**src/rtl/alu_pipe.sv**
```systemverilog
// rtl/alu_pipe.sv - handshaked MIPS ALU with registered results; `ALU_PIPE_MUL_EN builds the iterative multiplier
module alu_pipe #(
    parameter int WIDTH   = 32,
    parameter int SHAMT_W = 5
) (
    input  logic               clk,
    input  logic               reset,
    input  logic               in_valid,
    output logic               in_ready,
    input  logic [WIDTH-1:0]   in_1,
    input  logic [WIDTH-1:0]   in_2,
    input  logic [3:0]         alu_control,
    input  logic [SHAMT_W-1:0] shamt,
    output logic               out_valid,
    input  logic               out_ready,
    output logic [WIDTH-1:0]   out,
    output logic               zero_signal,
    output logic               ovf,
    output logic               illegal,
    output logic               busy
);
    logic [WIDTH-1:0] res;
    logic             res_zero;
    logic             res_ovf;
    logic             res_ill;
    logic [WIDTH-1:0] sum;
    logic [WIDTH-1:0] diff;
    logic             accept;
    logic             is_mul;

    assign sum  = in_1 + in_2;
    assign diff = in_1 - in_2;

    always_comb begin
        res     = '0;
        res_ovf = 1'b0;
        res_ill = 1'b0;
        case (alu_control)
            4'b0010, 4'b0011, 4'b1000, 4'b1001: begin
                res     = sum;
                res_ovf = (in_1[WIDTH-1] == in_2[WIDTH-1]) && (sum[WIDTH-1] != in_1[WIDTH-1]);
            end
            4'b0110: begin
                res     = diff;
                res_ovf = (in_1[WIDTH-1] != in_2[WIDTH-1]) && (diff[WIDTH-1] != in_1[WIDTH-1]);
            end
            4'b0000, 4'b0001: res = in_1 & in_2;
            4'b1100:          res = ~(in_1 | in_2);
            4'b0100:          res = in_1 << shamt;
            4'b0101:          res = in_1 >> shamt;
            4'b0111:          res = {{(WIDTH-1){1'b0}}, ($signed(in_1) < $signed(in_2))};
            4'b1010:          res = '0;
            4'b1011, 4'b1111: res = in_1;
            // 1110 always; 1101 also lands here when the multiplier is not built
            default:          res_ill = 1'b1;
        endcase
        res_zero = (alu_control == 4'b1010) ? (in_1 == in_2) : (res == '0);
    end

`ifdef ALU_PIPE_MUL_EN
    localparam int CNT_W = $clog2(WIDTH + 1);

    typedef enum logic {IDLE, MUL} state_t;

    state_t           state;
    logic [CNT_W-1:0] count;
    logic [WIDTH-1:0] mcand;
    logic [WIDTH-1:0] mplier;
    logic [WIDTH-1:0] acc;
    logic [WIDTH-1:0] acc_next;

    assign acc_next = mplier[0] ? (acc + mcand) : acc;
    assign is_mul   = (alu_control == 4'b1101);
    assign in_ready = (state == IDLE) && (!out_valid || out_ready);
    assign busy     = (state == MUL);
`else
    assign is_mul   = 1'b0;
    assign in_ready = !out_valid || out_ready;
    assign busy     = 1'b0;
`endif

    assign accept = in_valid && in_ready;

    always_ff @(posedge clk or posedge reset) begin
        if (reset) begin
            out_valid   <= 1'b0;
            out         <= '0;
            zero_signal <= 1'b0;
            ovf         <= 1'b0;
            illegal     <= 1'b0;
`ifdef ALU_PIPE_MUL_EN
            state  <= IDLE;
            count  <= '0;
            mcand  <= '0;
            mplier <= '0;
            acc    <= '0;
`endif
        end else begin
            if (out_valid && out_ready) begin
                out_valid <= 1'b0;
            end
            if (accept && !is_mul) begin
                out         <= res;
                zero_signal <= res_zero;
                ovf         <= res_ovf;
                illegal     <= res_ill;
                out_valid   <= 1'b1;
            end
`ifdef ALU_PIPE_MUL_EN
            if (state == IDLE) begin
                if (accept && is_mul) begin
                    mcand  <= in_1;
                    mplier <= in_2;
                    acc    <= '0;
                    count  <= CNT_W'(WIDTH);
                    state  <= MUL;
                end
            end else begin
                acc    <= acc_next;
                mcand  <= mcand << 1;
                mplier <= mplier >> 1;
                count  <= count - CNT_W'(1);
                // last iteration: publish the sum including this step's partial product
                if (count == CNT_W'(1)) begin
                    out         <= acc_next;
                    zero_signal <= (acc_next == '0);
                    ovf         <= 1'b0;
                    illegal     <= 1'b0;
                    out_valid   <= 1'b1;
                    state       <= IDLE;
                end
            end
`endif
        end
    end
endmodule

```
**config.mk**
```make
export PLATFORM = ihp-sg13g2
export DESIGN_NAME = alu_pipe
export DESIGN_NICKNAME = d
export VERILOG_FILES = /design/src/rtl/alu_pipe.sv
export SDC_FILE = /design/constraint.sdc
export NUM_CORES = 1
export LEC_CHECK = 0
export ABC_AREA = 1
export BUFFER_PORTS_ARGS = -buffer_cell sg13g2_buf_1
export CAP_MARGIN = 15
export CORE_MARGIN = 17
export CORE_UTILIZATION = 27
export CTS_CLUSTER_DIAMETER = 60
export DETAILED_ROUTE_END_ITERATION = 8
export PLACE_DENSITY_LB_ADDON = 0.25
export SLEW_MARGIN = 20
export SYNTH_ARGS = -nofsm -noshare
export SYNTH_HDL_FRONTEND = slang
export SYNTH_SLANG_ARGS = --single-unit
```
**constraint.sdc**
```tcl
create_clock -name clk -period 2.3 [get_ports clk]
set_input_delay 0.23 -clock clk [delete_from_list [all_inputs] [get_ports clk]]
set_output_delay 0.23 -clock clk [all_outputs]
set_load 0.02 [all_outputs]
```
* After elaboration in Yosys (flattened, before gate mapping)
Index checks and enable logic that the tools add are counted.
Storage, ports and cells: register bits after elaboration 36, bits of input ports 77, output and inout port bits 38, word-level logic and storage cells 50
Cells by class: add/subtract/negate cells 2, order comparisons 1, equality and inequality tests 18, shift operators 2, multiplexer cells 6, bitwise operators 3, reduce and logical (&&, ||, !) cells 13
Operators with widths (count):
- case mux 32 bit (8 select lines) | 1
- adder 32 bit | 1
- bitwise AND 32 bit | 1
- == test 32 bit | 1
- zero test 32 bit | 1
- less-than comparator 32 bit | 1
- inverter 32 bit | 1
- bitwise OR 32 bit | 1
- left shift 32 x 5 -> 32 bit | 1
- right shift 32 x 5 -> 32 bit | 1
- subtractor 32 bit | 1
- == test 4 bit, second input constant | 6
- == test 4 x 3 -> 1 bit, second input constant | 4
- OR reduction 14 bit | 1
- == test 4 x 2 -> 1 bit, second input constant | 2
- == test 4 x 1 -> 1 bit, second input constant | 1
- logical AND 1 bit | 4
- zero test 4 bit | 1
- 2-to-1 mux 1 bit | 4
- OR reduction 2 bit | 2
- OR reduction 4 bit | 1
- inequality test 1 bit | 3
- case mux 1 bit (2 select lines) | 1
- nonzero test 2 bit | 1
- 3 further kinds | 3

* Longest topological paths before layout
depth in word-level cells 5, gate-level depth with buffers 41, depth with buffers taken out 40

* Least setup slack after synthesis
No wires, ideal clock.
kind input to register, from input shamt[0], to register zero_signal, library setup time 0.118 ns, data arrival time 2.320 ns, required time 2.182 ns, slack -0.138 ns, cell stages on the path 29, buffers on the path 3, path through buf_8 > buf_4 > buf_4 > o21ai_1 > o21ai_1 > a21oi_1 > nand2b_1 > and2_1 > a221oi_1 > nand2_1 > or2_1 > nor3_1 > nor2b_1 > nand2_1 > nor2_1 > nand2_1 > nor2_1 > nand2_1 > nor3_1 > nand2_1 > nor2_2 > nand2_2 > nor2_1 > nand3_1 > nor2_2 > nand2_2 > nor2_2 > nor2b_2 > nor2b_2
On the way: word-level cells in the longest chain between the ends 4, elaborated cells on any way between the ends 5, classes of those cells shift: 2; mux: 2; reduce/logical: 1
Ends and longest elaborated chain:
- start, declared | RTL line 13 | input logic [SHAMT_W-1:0] shamt,
- right shift 32 x 5 -> 32 bit or left shift 32 x 5 -> 32 bit (tied branches) | RTL line 50, 49
- case mux 32 bit (8 select lines) (*) | RTL line 38 | case (alu_control)
- zero test 32 bit (*) | RTL line 57 | res_zero = (alu_control == 4'b1010) ? (in_1 == in_2) : (res == '0);
- 2-to-1 mux 1 bit (*) | RTL line 57
- end signal, assigned | RTL line 104 | zero_signal <= res_zero;
- end, declared | RTL line 17 | output logic zero_signal,
Every way passes the cells marked *; elsewhere a longest branch is shown, timed or not. A chain may end at the register's enable or synchronous reset.

* Final worst setup path
from input shamt[0], to register out[6]
On the way: word-level cells in the longest chain between the ends 2, elaborated cells on any way between the ends 3, classes of those cells shift: 2; mux: 1
Ends and longest elaborated chain:
- right shift 32 x 5 -> 32 bit or left shift 32 x 5 -> 32 bit (tied branches) | RTL line 50, 49
- case mux 32 bit (8 select lines) (*) | RTL line 38
- end signal, assigned | RTL line 103 | out <= res;
- end, declared | RTL line 16 | output logic [WIDTH-1:0] out,
Marked as above.

==> results.md <==
- Outcome: finished with violations
- Violated checks: negative setup slack
- Setup ws final: -562 ps
- Hold path depth: 3
- DR WL Metal3: 26400 um
- I/O Pins: ~120
- Worst setup EP type: register
- CTS tree: built
- Sw frac: 0.361
- Row cnt: 62
- CTS clk-pin slew, worst paths: 20 ps
- CP Launch Type: input pin
- Worst path slowest cell: nor4_2
- RSZ-0062 raised after global routing: yes
- R2R Setup Slk: 1080 ps
- Worst EP required: 2390 ps
- Pleak: around 2.2 uW
- First-pass GRT wire length: 86600 um
- CP Buf/Inv Count: 26
- Sum of routed wire segments on Metal2: 28000 um
- Yosys top cell area share: 0.136
- Fmax: 349 MHz
- Mapped Nets: 1640
- Fraction of layout cells with a size suffix above 1: 0.129
- Register-to-Register Path Depth: 6
- Tap cell count: 0
- Final wirelength: ~58000 um
- Worst hold path endpoint: out_valid$_DFFE_PP0P_
- Detailed Routing Iterations Pass 1: 4
- Clock group share of total power: 0.216
- GRT Overall Usage: 0.101
- Vias in the first global route: 12700
- Routed via count: around 13000
- Crit path depth: 36
- Final min period: 2860 ps
- CP top delay family: buffers and inverters
- Sequential power share: 0.291
- Power density over the cells: 163 nW/um2
- Hold violation count in the final report: 0
- Total power: roughly 3600 uW
- Diodes inserted: 0
- Worst Hold Class: input pin to register
- Hold_sp: out_ready
- Iteration-0 DRC Markers: roughly 860
- Register area share after synthesis: 0.115
- Area after DPL: 20200 um2
- Post-DP HPWL: 50300 um
- Synth area leaders: a21oi_1, nand2_1, dfrbpq_1, nor2_1, mux2_1
- Initial antenna violation count: 0
- Comb pwr share: 0.493
- Final ANT Viol Nets: 0
- Internal power of the cells: 2270 uW
- Synthesized instance count: 1563
- Net switching power figure: around 1300 uW
- Vias per cell: 5.65
- Critical path's largest stage delay: 200 ps
- Routability cong.: 0.575
- Overflow after GRT: 0
- Most Frequent Cell on Critical Path: buf_1
- Max-Slew Margin vs Limit: 0.808
- Clk sink count: 36
- Post-synthesis average cell area: 9.78 um2
- Drc violations: 0
- Tightest Pin Transition: between 400 and 500 ps
- H-Tree Level Count: 3
- Die height: 272 um
- Core Footprint: about 56000 um2
- Pre-CTS WS: -808 ps
- Finished Cell Area: 21800 um2
- Dpl cells: 2214
- Area leader, netlist: a21oi_1
- Max Slew Vio Count: 0
- Die area: 74000 um2
- Number of synthesized register bits: 36
- Largest net degree at the start of global routing: 9
- Skew-Pair Late Insertion Delay: 210 ps
- Metal4 routed WL: about 3100 um
- Chip Width: 272 um
- Crit Path Max Fanout: 7
- Initial Util: 0.275
- Port buffer count: 113
- Distinct cells, synth: 35
- Max-fanout violation count: 0
- Final period util: 1.24
- Max-cap violation count: 0
- Crit path kind: input pin to register
- TritonCTS buffer count: 9
- Yosys warns: 1
- Synthesized cell area: roughly 15000 um2
- Count of final setup violators: 7
- Fill count: 3911
- Clock root buffer: buf_8
- Top post-synthesis cells by count: nand2_1, a21oi_1, nor2_1, inv_1, o21ai_1
- Max Root-Sink Buffers: 2
- Reg-to-reg startpoint: out_valid$_DFFE_PP0P_
- Post-layout net count: about 2400
- RR Endpoint: out[7]$_DFFE_PP0P_
- Max Used Layer: Metal5
- Cell with the most instances after synthesis: nand2_1
- Worst Skew: 2.02 ps
- Cell Count, Final, Fillers Out: 2302
- Crit path arrival time: between 2000 and 3000 ps
- Worst-case vdd ir drop: 3.93 mV
- Main flop type after synthesis: dfrbpq_1
- Routed WL per cell: 25.2 um
- Synth-to-Final Area Change: 42.7%
## placed cells by master (no fill, tap or decap), types with 18 or more instances in the layout
cell,netlist,final
a221oi_1,19,19
inv_1,183,179
buf_2,18,56
nor2_1,209,199
nor2_2,14,24
a21oi_1,230,189
mux2_1,55,55
nand2_2,76,97
nor3_1,24,19
nor2b_1,18,18
dfrbpq_1,36,36
a21oi_2,2,43
nand3_1,98,98
a22oi_1,19,19
nand2_1,249,228
buf_8,14,21
o21ai_1,99,99
buf_1,65,738
nand2b_1,40,40
## worst max-delay path by stage
stage,from,end,slack (ps)
after floorplan,in_1[1],zero_signal$_DFFE_PP0P_,-120
after global placement,shamt[0],zero_signal$_DFFE_PP0P_,-820
after detailed placement,shamt[0],zero_signal$_DFFE_PP0P_,-810
after CTS,shamt[0],out[6]$_DFFE_PP0P_,-420
after global routing,shamt[0],zero_signal$_DFFE_PP0P_,-680
final,shamt[0],out[6]$_DFFE_PP0P_,-560
## worst min-delay path, stage by stage
cell and delay [ps]:
buf_1 50, nand2b_1 80, nand2_1 50
## metrics by stage
stage | hold slack (ps) | TNS, ps | util
floorplan | 327 | -223 | -
global placement | 295 | -4120 | 0.362
detailed placement | 293 | -4750 | 0.362
CTS | 226 | -2100 | 0.386
global route | 246 | -3710 | 0.392
finish | 241 | -1850 | 0.392
## routing by layer
metal | GRT usage | vias to the layer above
Metal1 | - | 6629
Metal2 | 0.236 | 5899
Metal3 | 0.169 | 456
Metal4 | 0.00381 | 20
Metal5 | 0.00210 | -
## repair_timing
action | CTS | global route
endpoints found under the setup margin | 9 | 13
cloned | 0 | 0
hold buffers | 0 | 0
setup buffers | 86 | 15
gates resized for setup | 53 | 76
pin swaps | 22 | 46
## flip-flops by register name (all words and copies together) (netlist names)
name / count
out: 32
illegal: 1
out_valid: 1
zero_signal: 1
ovf: 1
## layout make-up
class / instances / area [um2] / area share
clock inverter: 4 / 21.8 / 0.000998
timing repair buffer: 830 / 6750 / 0.309
tie: 1 / 7.26 / 0.000333
multi-input combinational: 1232 / 11800 / 0.542
clock buffer: 9 / 386 / 0.0177
sequential: 36 / 1760 / 0.0808
inverter: 190 / 1070 / 0.0490
## power by group through the flow
stage	clock [uW]	sequential (uW)	combinational [uW]
floorplan	0	1100	837
global placement	0	1040	1590
detailed placement	0	1040	1600
CTS	783	1040	1690
global route	811	1050	1920
finish	769	1030	1750
## logic make-up after synthesis
kind of cell | count (synthesis) | synth area share
AOI/OAI and AO/OA | 376 | 0.234
xor gates and xnor gates | 13 | 0.0123
buffers and inverters | 294 | 0.138
DFF | 36 | 0.115
muxes | 57 | 0.0679
other | 1 | 0.000475
and+or+nand+nor | 786 | 0.431
Power figures use the tool's default switching activity.
